===== src/rtl/frame_stack_if.sv =====
// Bundle of request/response signals between a caller (register-file side)
// and the frame_stack call-frame store. clk/reset stay outside the bundle.
//
// Request semantics: push and pop are level requests sampled on the rising
// clock edge, and only while busy is low. A request seen while busy is high
// is ignored and leaves no trace. When both are high, push wins and the pop
// is dropped silently. An accepted request raises busy on the same edge.
// The caller holds a request until that edge and must then wait for busy to
// fall before it issues the next one. A restore completes with a single-cycle
// restore strobe, and frameOut is valid during that strobe.
interface frame_stack_if #(
   parameter int DEPTH = 16,
   parameter int WORDS = 15
);
   localparam int FW = 16 * WORDS;
   localparam int DW = $clog2(DEPTH) + 1;

   logic          push;
   logic          pop;
   logic [FW-1:0] frameIn;
   logic [FW-1:0] frameOut;
   logic          restore;
   logic          busy;
   logic          full;
   logic          empty;
   logic [DW-1:0] depth;
   logic          overflow;
   logic          underflow;
   // FSM state exposed for observation: 0 idle, 1 save, 2 load, 3 restore
   logic [1:0]    dbg_state;

   modport master (
      output push, pop, frameIn,
      input  frameOut, restore, busy, full, empty, depth,
             overflow, underflow, dbg_state
   );

   modport slave (
      input  push, pop, frameIn,
      output frameOut, restore, busy, full, empty, depth,
             overflow, underflow, dbg_state
   );
endinterface


===== src/rtl/frame_stack.sv =====
// Call-frame stack for the 16-bit register file context (regs 0-14).
// A frame is moved one 16-bit word per cycle through a single-port style
// memory. A save takes 15 cycles. A restore takes 17: 15 reads, one cycle
// of read latency, and one cycle for the restore strobe.
module frame_stack #(
   parameter int DEPTH = 16,
   parameter int WORDS = 15
) (
   input  logic          clk,
   input  logic          reset,
   frame_stack_if.slave  bus
);
   localparam int FW    = 16 * WORDS;
   localparam int DW    = $clog2(DEPTH) + 1;
   localparam int MEM_N = DEPTH * WORDS;
   localparam int AW    = $clog2(MEM_N + 1);
   localparam int BW    = $clog2(WORDS + 1);

   localparam logic [1:0] S_IDLE    = 2'd0;
   localparam logic [1:0] S_SAVE    = 2'd1;
   localparam logic [1:0] S_LOAD    = 2'd2;
   localparam logic [1:0] S_RESTORE = 2'd3;

   localparam logic [DW-1:0] DEPTH_MAX  = DW'(DEPTH);
   localparam logic [AW-1:0] FRAME_STEP = AW'(WORDS);
   localparam logic [BW-1:0] LAST_BEAT  = BW'(WORDS - 1);
   // In LOAD the counter runs one step past the last read, so that the
   // final word can be captured from the memory output register.
   localparam logic [BW-1:0] CAP_DONE   = BW'(WORDS);

   logic [1:0]    r_state;
   logic [BW-1:0] r_beat;
   logic [AW-1:0] r_base;
   logic [DW-1:0] r_depth;
   logic          r_overflow;
   logic          r_underflow;
   logic [FW-1:0] r_shift;
   logic [FW-1:0] r_frame_out;
   logic [15:0]   r_rd_data;
   logic [15:0]   r_mem [MEM_N];

   logic          w_idle;
   logic          w_full;
   logic          w_empty;
   logic          w_push_ok;
   logic          w_pop_ok;
   logic          w_push_rej;
   logic          w_pop_rej;
   logic          w_save_last;
   logic          w_load_last;
   logic          w_load_read;
   logic          w_load_cap;
   logic [AW-1:0] w_addr;
   logic [BW-1:0] w_cap_idx;

   assign w_idle  = (r_state == S_IDLE);
   assign w_full  = (r_depth == DEPTH_MAX);
   assign w_empty = (r_depth == '0);

   // Push has priority; a pop that arrives with a push is dropped silently.
   assign w_push_ok  = w_idle &  bus.push & ~w_full;
   assign w_push_rej = w_idle &  bus.push &  w_full;
   assign w_pop_ok   = w_idle & ~bus.push &  bus.pop & ~w_empty;
   assign w_pop_rej  = w_idle & ~bus.push &  bus.pop &  w_empty;

   assign w_save_last = (r_state == S_SAVE) && (r_beat == LAST_BEAT);
   assign w_load_last = (r_state == S_LOAD) && (r_beat == CAP_DONE);
   assign w_load_read = (r_state == S_LOAD) && (r_beat <= LAST_BEAT);
   assign w_load_cap  = (r_state == S_LOAD) && (r_beat != '0);

   // base already points at the frame being saved (push) or at the frame
   // being restored (pop, base was lowered on the accept edge).
   assign w_addr    = r_base + AW'(r_beat);
   assign w_cap_idx = r_beat - BW'(1);

   // Sequence IDLE -> SAVE -> IDLE or IDLE -> LOAD -> RESTORE -> IDLE
   always_ff @(posedge clk or posedge reset) begin
      if (reset) begin
         r_state <= S_IDLE;
      end else begin
         case (r_state)
            S_IDLE: begin
               if (w_push_ok)
                  r_state <= S_SAVE;
               else if (w_pop_ok)
                  r_state <= S_LOAD;
            end
            S_SAVE: begin
               if (w_save_last)
                  r_state <= S_IDLE;
            end
            S_LOAD: begin
               if (w_load_last)
                  r_state <= S_RESTORE;
            end
            default: begin
               r_state <= S_IDLE;
            end
         endcase
      end
   end

   // Beat counter: cleared on accept, advanced once per SAVE/LOAD cycle
   always_ff @(posedge clk or posedge reset) begin
      if (reset) begin
         r_beat <= '0;
      end else if (w_push_ok || w_pop_ok) begin
         r_beat <= '0;
      end else if ((r_state == S_SAVE) || (r_state == S_LOAD)) begin
         r_beat <= r_beat + BW'(1);
      end
   end

   // Committed depth and base address; a save counts only once written
   always_ff @(posedge clk or posedge reset) begin
      if (reset) begin
         r_depth <= '0;
         r_base  <= '0;
      end else if (w_save_last) begin
         r_depth <= r_depth + DW'(1);
         r_base  <= r_base + FRAME_STEP;
      end else if (w_pop_ok) begin
         r_depth <= r_depth - DW'(1);
         r_base  <= r_base - FRAME_STEP;
      end
   end

   // Sticky error flags for rejected requests, cleared only by reset
   always_ff @(posedge clk or posedge reset) begin
      if (reset) begin
         r_overflow  <= 1'b0;
         r_underflow <= 1'b0;
      end else begin
         if (w_push_rej)
            r_overflow <= 1'b1;
         if (w_pop_rej)
            r_underflow <= 1'b1;
      end
   end

   // Snapshot of frameIn at accept, shifted down one word per SAVE beat
   always_ff @(posedge clk or posedge reset) begin
      if (reset) begin
         r_shift <= '0;
      end else if (w_push_ok) begin
         r_shift <= bus.frameIn;
      end else if (r_state == S_SAVE) begin
         r_shift <= {16'h0000, r_shift[FW-1:16]};
      end
   end

   // Frame memory: one write per SAVE beat, registered read during LOAD
   always_ff @(posedge clk) begin
      if (r_state == S_SAVE)
         r_mem[w_addr] <= r_shift[15:0];
      if (w_load_read)
         r_rd_data <= r_mem[w_addr];
   end

   // Restored frame: word k lands one cycle after its read is issued
   always_ff @(posedge clk or posedge reset) begin
      if (reset) begin
         r_frame_out <= '0;
      end else if (w_load_cap) begin
         r_frame_out[{w_cap_idx, 4'b0000} +: 16] <= r_rd_data;
      end
   end

   assign bus.frameOut  = r_frame_out;
   assign bus.restore   = (r_state == S_RESTORE);
   assign bus.busy      = ~w_idle;
   assign bus.full      = w_full;
   assign bus.empty     = w_empty;
   assign bus.depth     = r_depth;
   assign bus.overflow  = r_overflow;
   assign bus.underflow = r_underflow;
   assign bus.dbg_state = r_state;

   // The committed depth can never exceed the capacity
   assert property (@(posedge clk) disable iff (reset) r_depth <= DEPTH_MAX);

   // restore is only ever entered from a completed LOAD
   assert property (@(posedge clk) disable iff (reset)
                    (r_state == S_RESTORE) |-> $past(r_state == S_LOAD));
endmodule


===== src/flat_wrapper.sv =====
// flat-port wrapper written by rule: the top's interface ports become plain ports
module frame_stack_flat 
#(
   parameter int DEPTH = 16,
   parameter int WORDS = 15
)
  (clk, reset, bus_push, bus_pop, bus_frameIn, bus_frameOut, bus_restore, bus_busy, bus_full, bus_empty, bus_depth, bus_overflow, bus_underflow, bus_dbg_state);
  frame_stack_if #(.DEPTH(DEPTH), .WORDS(WORDS)) bus_i ();
  input  logic clk;
  input  logic reset;
  input wire logic [$bits(bus_i.push)-1:0] bus_push;
  input wire logic [$bits(bus_i.pop)-1:0] bus_pop;
  input wire logic [$bits(bus_i.frameIn)-1:0] bus_frameIn;
  output wire logic [$bits(bus_i.frameOut)-1:0] bus_frameOut;
  output wire logic [$bits(bus_i.restore)-1:0] bus_restore;
  output wire logic [$bits(bus_i.busy)-1:0] bus_busy;
  output wire logic [$bits(bus_i.full)-1:0] bus_full;
  output wire logic [$bits(bus_i.empty)-1:0] bus_empty;
  output wire logic [$bits(bus_i.depth)-1:0] bus_depth;
  output wire logic [$bits(bus_i.overflow)-1:0] bus_overflow;
  output wire logic [$bits(bus_i.underflow)-1:0] bus_underflow;
  output wire logic [$bits(bus_i.dbg_state)-1:0] bus_dbg_state;
  assign bus_i.push = bus_push;
  assign bus_i.pop = bus_pop;
  assign bus_i.frameIn = bus_frameIn;
  assign bus_frameOut = bus_i.frameOut;
  assign bus_restore = bus_i.restore;
  assign bus_busy = bus_i.busy;
  assign bus_full = bus_i.full;
  assign bus_empty = bus_i.empty;
  assign bus_depth = bus_i.depth;
  assign bus_overflow = bus_i.overflow;
  assign bus_underflow = bus_i.underflow;
  assign bus_dbg_state = bus_i.dbg_state;
  frame_stack #(.DEPTH(DEPTH), .WORDS(WORDS)) u_core (.clk(clk), .reset(reset), .bus(bus_i));
endmodule

===== config.mk =====
export PLATFORM = ihp-sg13g2
export DESIGN_NAME = frame_stack_flat
export DESIGN_NICKNAME = d
export VERILOG_FILES = /design/src/rtl/frame_stack_if.sv /design/src/rtl/frame_stack.sv /design/src/flat_wrapper.sv
export SDC_FILE = /design/constraint.sdc
export NUM_CORES = 2
export LEC_CHECK = 0
export ABC_AREA = 0
export BUFFER_PORTS_ARGS = -buffer_cell sg13g2_buf_2
export CAP_MARGIN = 0
export CORE_MARGIN = 17
export CORE_UTILIZATION = 50
export CTS_CLUSTER_SIZE = 7
export DETAILED_ROUTE_END_ITERATION = 8
export HOLD_SLACK_MARGIN = 0.05
export PLACE_DENSITY_LB_ADDON = 0.3
export SLEW_MARGIN = 10
export SYNTH_ARGS = -nofsm -noshare
export SYNTH_HDL_FRONTEND = slang
export SYNTH_SLANG_ARGS = --single-unit

===== constraint.sdc =====
create_clock -name clk -period 15.5 [get_ports clk]
set_clock_uncertainty 0.15 [all_clocks]
set_input_delay 1.55 -clock clk [delete_from_list [all_inputs] [get_ports clk]]
set_output_delay 1.55 -clock clk [all_outputs]
set_load 0.01 [all_outputs]

======== After elaboration in Yosys (flattened, before gate mapping) ========
Memories as Yosys holds them, arrays and structs flattened. A register that Yosys moved wholly into a read port is not among the register bits.
Cells that the tools add are included.
storage, ports and cells
  input port bits ......................... 244
  bits in writable memories ............... 3840
  memories ................................ 1
  bits in registers ....................... 501
memories
  name          depth  width  read ports  clocked after Yosys merged registers in  write ports  line               RTL
  u_core.r_mem  240    16     1           1                                        1            frame_stack.sv:40  logic [15:0] r_mem [MEM_N];
cells by class
  reductions and logical operators ........ 13
  bitwise gates (word level) .............. 11
  shift operators ......................... 2
  $add $sub $neg .......................... 8
  $lt $le $gt $ge ......................... 1
  eq/ne operators ......................... 9
  multiplexer cells ....................... 16
operator list
  cell                                                     count
  2-to-1 mux 240 bit                                       2
  bitwise mux 240 bit                                      1
  variable shift 16 x 10 -> 240 bit, first input constant  1
  variable part select 16 x 10 -> 240 bit                  1
  2-to-1 mux 8 bit                                         2
  2-to-1 mux 5 bit                                         2
  negation 8 -> 10 bit                                     1
  adder 8 x 4 -> 8 bit                                     1
  adder 8 x 4 -> 8 bit, second input constant              1
  == test 4 bit, second input constant                     2
  2-to-1 mux 2 bit                                         4
  2-to-1 mux 4 bit                                         2
  subtractor 8 x 4 -> 8 bit, second input constant         1
  AND 1 bit                                                7
  case mux 2 bit (3 select lines)                          1
  nonzero test 2 bit                                       3
  adder 5 x 1 -> 5 bit, second input constant              1
  == test 5 bit, second input constant                     1
  logical NOT 5 bit                                        1
  subtractor 5 x 1 -> 5 bit, second input constant         1
  adder 4 x 1 -> 4 bit, second input constant              1
  == test 2 bit, second input constant                     2
  less-or-equal comparator 4 bit, second input constant    1
  logical AND 1 bit                                        4
  other kinds (10)                                         16

======== Depth between registers and ports, before layout ========
  word-level depth ........................ 7
  mapped depth ............................ 17
  mapped depth without buffers ............ 9

======== Worst setup path after synthesis ========
Ideal clock, no wire load.
  kind .................................... input -> register
  start point ............................. input port bus_pop
  end point ............................... register u_core.r_base[4]
  buffers on the path ..................... 2
  setup slack ............................. 12945 ps
  setup time .............................. 124 ps
  arrival time ............................ 2282 ps
  stages .................................. 8
  required time ........................... 15226 ps
  cell sequence ........................... nor2b_1 and2_1 buf_1 and2_1 buf_1 o21ai_1 a22oi_1 xor2_1
between the ends
  longest elaborated chain between the ends .. 3
ends and longest elaborated chain
  what                          line                RTL
  start, declared               flat_wrapper.sv:12  input wire logic [$bits(bus_i.pop)-1:0] bus_pop;
  AND 1 bit (2 in series)       frame_stack.sv:63   assign w_pop_ok = w_idle & ~bus.push & bus.pop & ~w_empty;
  nonzero test 2 bit (no line)  --
  end signal, assigned          frame_stack.sv:121  r_base <= r_base + FRAME_STEP;
  end signal, assigned          frame_stack.sv:124  r_base <= r_base - FRAME_STEP;
  end, declared                 frame_stack.sv:33   logic [AW-1:0] r_base;
Every way passes these cells.
A chain may end at the register's enable or synchronous reset.

======== Final worst setup path ========
  start point ............................. register u_core.r_base[1]
  end point ............................... memory u_core.r_mem[1][13]
between the ends
  longest elaborated chain between the ends .. 1
ends and longest elaborated chain
  what                  line               RTL
  adder 8 x 4 -> 8 bit  frame_stack.sv:73  assign w_addr = r_base + AW'(r_beat);
  end, declared         frame_stack.sv:40
Every way passes these cells.

==> results.sh <==
export IMPL_status="complete, but fails checks"
export IMPL_failed_checks="max-fanout violations"
export IMPL_max_cap_viol_count=0
export IMPL_final_period_minus_worst_setup_slack_ns=5.31
export IMPL_worstSetupStartpoint="u_core.r_base[1]"
export IMPL_design_area_um2=429000
export IMPL_htree_levels=7
export IMPL_grt_start_max_net_pins=17
export IMPL_io_buffer_count=496
export IMPL_effective_utilization_at_floorplan=0.502
export IMPL_fin_nets=22200
export IMPL_timing_critical_path_arrival_ns=5.60
export IMPL_avgSynthCellArea_um2=22.6
export IMPL_post_synth_most_frequent_cells="4357 x dfrbpq_1, 3955 x mux2_1, 2640 x nand2_1"
export IMPL_power_density_nw_per_um2=98.2
export IMPL_final_setup_viol_count=0
export IMPL_mappedNetlistArea_um2=370000
export IMPL_route_vias_total=139000
export IMPL_core_region_area_um2=738000
export IMPL_placedInstanceArea_um2=390000
export IMPL_slew_violations=0
export IMPL_aggregate_global_routing_overflow=0
export IMPL_worst_hold_startpoint="u_core.bus.frameOut[135]"
export IMPL_synth_most_common_cell="dfrbpq_1"
export IMPL_period_utilization_post_route=0.342
export IMPL_clk_transition_reported_paths_ns=0.02
export IMPL_area_growth_synth_to_final_pct=15.7
export IMPL_worstSetupStartpointType="flip-flop"
export IMPL_critical_path_max_fanout=8
export IMPL_detail_route_vias_per_cell=6.33
export IMPL_overall_fraction_of_global_route_tracks_in_use=0.131
export IMPL_hold_viol=0
export IMPL_finalHoldWorstSlack_ns=0.128
export IMPL_io_pins=497
export IMPL_most_area_hungry_cell_type_in_the_yosys_netlist="dfrbpq_1"
export IMPL_final_antenna_net_count=0
export IMPL_cts_setup_buffers=0
export IMPL_number_of_global_route_vias_before_repair=144000
export IMPL_regToRegStartpoint="u_core.r_base[1]"
export IMPL_clock_sinks=4357
export IMPL_finalSetupTns_ns=0
export IMPL_row_count=227
export IMPL_number_of_synthesized_register_bits=4357
export IMPL_chipWidth_um=895
export IMPL_post_detailed_placement_half_perimeter_wirelength_um=645000
export IMPL_grt_pass1_wl_um=1210000
export IMPL_cts_tree="done"
export IMPL_p_leak_nw=22400
export IMPL_synthTopCellsByArea="dfrbpq_1 58%, mux2_1 19%, nand2_1 5.2%, a22oi_1 4.7%, buf_8 3.0%"
export IMPL_ctsLongestPathBuffers=5
export IMPL_ys_warn_count=1
export IMPL_worstSetupPathType="flip-flop to flip-flop"
export IMPL_min_path_type="flip-flop to flip-flop"
export IMPL_drt_drc_violations_left=0
export IMPL_synth_top_area_frac=0.577
export IMPL_critPathRequiredTime_ns=15.79
export IMPL_end_kind="flip-flop"
export IMPL_setup_ws_ns=10.19
export IMPL_gp_routability_congestion=0.563
export IMPL_clock_root_buffer="buf_16"
export IMPL_report_power_total_mw=42.1
export IMPL_holdBufCountCts=0
export IMPL_n_taps=0
export IMPL_dr_pass1_iters=5
export IMPL_fraction_of_the_yosys_area_taken_by_sequential_cells=0.577
export IMPL_pre_cts_setup_slack_ns=10.32
export IMPL_routed_wire_length_per_instance_um=38.5
export IMPL_die_area_um2=800000
export IMPL_grt_antenna_before_repair=18
export IMPL_dr_first_iter_drc_count=9090
export IMPL_worstMarginPinSlew_ns=1.61
export IMPL_grt_setup_unrepaired="no"
export IMPL_worst_skew_pair_late_latency_ns=0.59
export IMPL_drv_fanout=5
export IMPL_layout_drive_gt1_share=0.0681
export IMPL_detail_route_wirelength_um=846000
export IMPL_yosys_cell_types_count=40
export IMPL_die_h_um=895
export IMPL_worst_vdd_ir_uv=4530
export IMPL_post_synth_inst_count=16400
export IMPL_max_slew_margin_rel=0.356
export IMPL_cts_buffers_inserted=820
export IMPL_synth_ff_type="dfrbpq_1"
export IMPL_achievable_frequency_mhz=188
export IMPL_cts_repair_resized=0
==> critical path, stage by stage, from the launching register on <==
cell and delay [ns]:
dfrbpq_1 0.22, buf_1 0.18, a22oi_1 0.17, o21ai_1 0.22, nand3_1 0.59, a21oi_2 0.41
buf_1 0.27, buf_1 0.33, nand3_1 1.27, nor2_2 0.65, buf_1 0.30, buf_1 0.21
mux2_1 0.19
==> layout by cell type, fill, tap and decap left out, types with 42 or more instances in the layout <==
cell	synthesis	final
a21oi_1	245	245
a221oi_1	64	64
a22oi_1	1597	1597
buf_1	572	2246
buf_16	89	837
buf_2	123	496
dfrbpq_1	4357	4357
inv_1	42	42
mux2_1	3955	3955
nand2_1	2640	2640
nand2_2	75	75
nand3_1	925	925
nor2_1	117	117
nor2_2	66	66
o21ai_1	222	222
or4_1	42	42
tiehi	1	3856
==> path summary, 6_finish.rpt <==
check / slack [ns] / end / cells after the start
min reg2reg: 0.13 / u_core.bus.frameOut[135] / 2
max: 10.19 / u_core.r_mem[1][13] / 12
max in group asynchronous: 11.44 / u_core.bus.frameOut[55] / 12
min in group asynchronous: 1.19 / u_core.r_shift[229] / 2
max reg2reg: 10.19 / u_core.r_mem[1][13] / 12
min: 0.13 / u_core.bus.frameOut[135] / 2
==> where the power goes <==
part           internal [mW]  total (mW)  switching (mW)
Combinational           2.98        10.1            7.11
Sequential              19.3        20.4            1.12
Clock                   7.85        11.6            3.70
Total                   30.1        42.1            11.9
==> kinds of logic after synthesis <==
group,count (synthesis),share of synthesized area
buffers and inverters,1854,0.0777
AO/OA/AOI/OAI,2149,0.0615
XOR/XNOR,29,0.00114
other,1,0.0000196
multiplexers,3978,0.196
flip-flops,4357,0.577
AND/OR/NAND/NOR,4008,0.0869
==> metal layers <==
layer | GRT usage | up-vias | wire, um
Metal5 | 0.00163 | - | 3480
Metal4 | 0.00750 | 134 | 39300
Metal3 | 0.229 | 3998 | 405000
Metal2 | 0.292 | 66400 | 398000
Metal1 | - | 68800 | -
==> cell type report <==
class / count / area [um^2]
antenna: 5 / 27.2
clock buffer: 837 / 38000
clock inverter: 1 / 10.9
fill: 36100 / 310000
inverter: 43 / 236
multi-input combinational: 10200 / 128000
sequential: 4357 / 213000
tie: 3856 / 28000
timing repair buffer: 2742 / 20800
==> sequential cells by signal (all words and copies together) (netlist names) <==
name,count
u_core.r_mem,3840
u_core.r_beat,4
u_core.r_shift,240
u_core.bus.underflow,1
u_core.bus.depth,5
u_core.bus.overflow,1
u_core.bus.frameOut,240
u_core.bus.dbg_state,2
u_core.r_rd_data,16
u_core.r_base,8
==> stage by stage <==
step	util	instances
after floorplan	-	20200
after global placement	0.529	21200
after detailed placement	0.529	21200
after CTS	0.581	22000
after global routing	0.581	22000
final	0.581	22000
No activity file was read; power rests on OpenSTA's default activity.
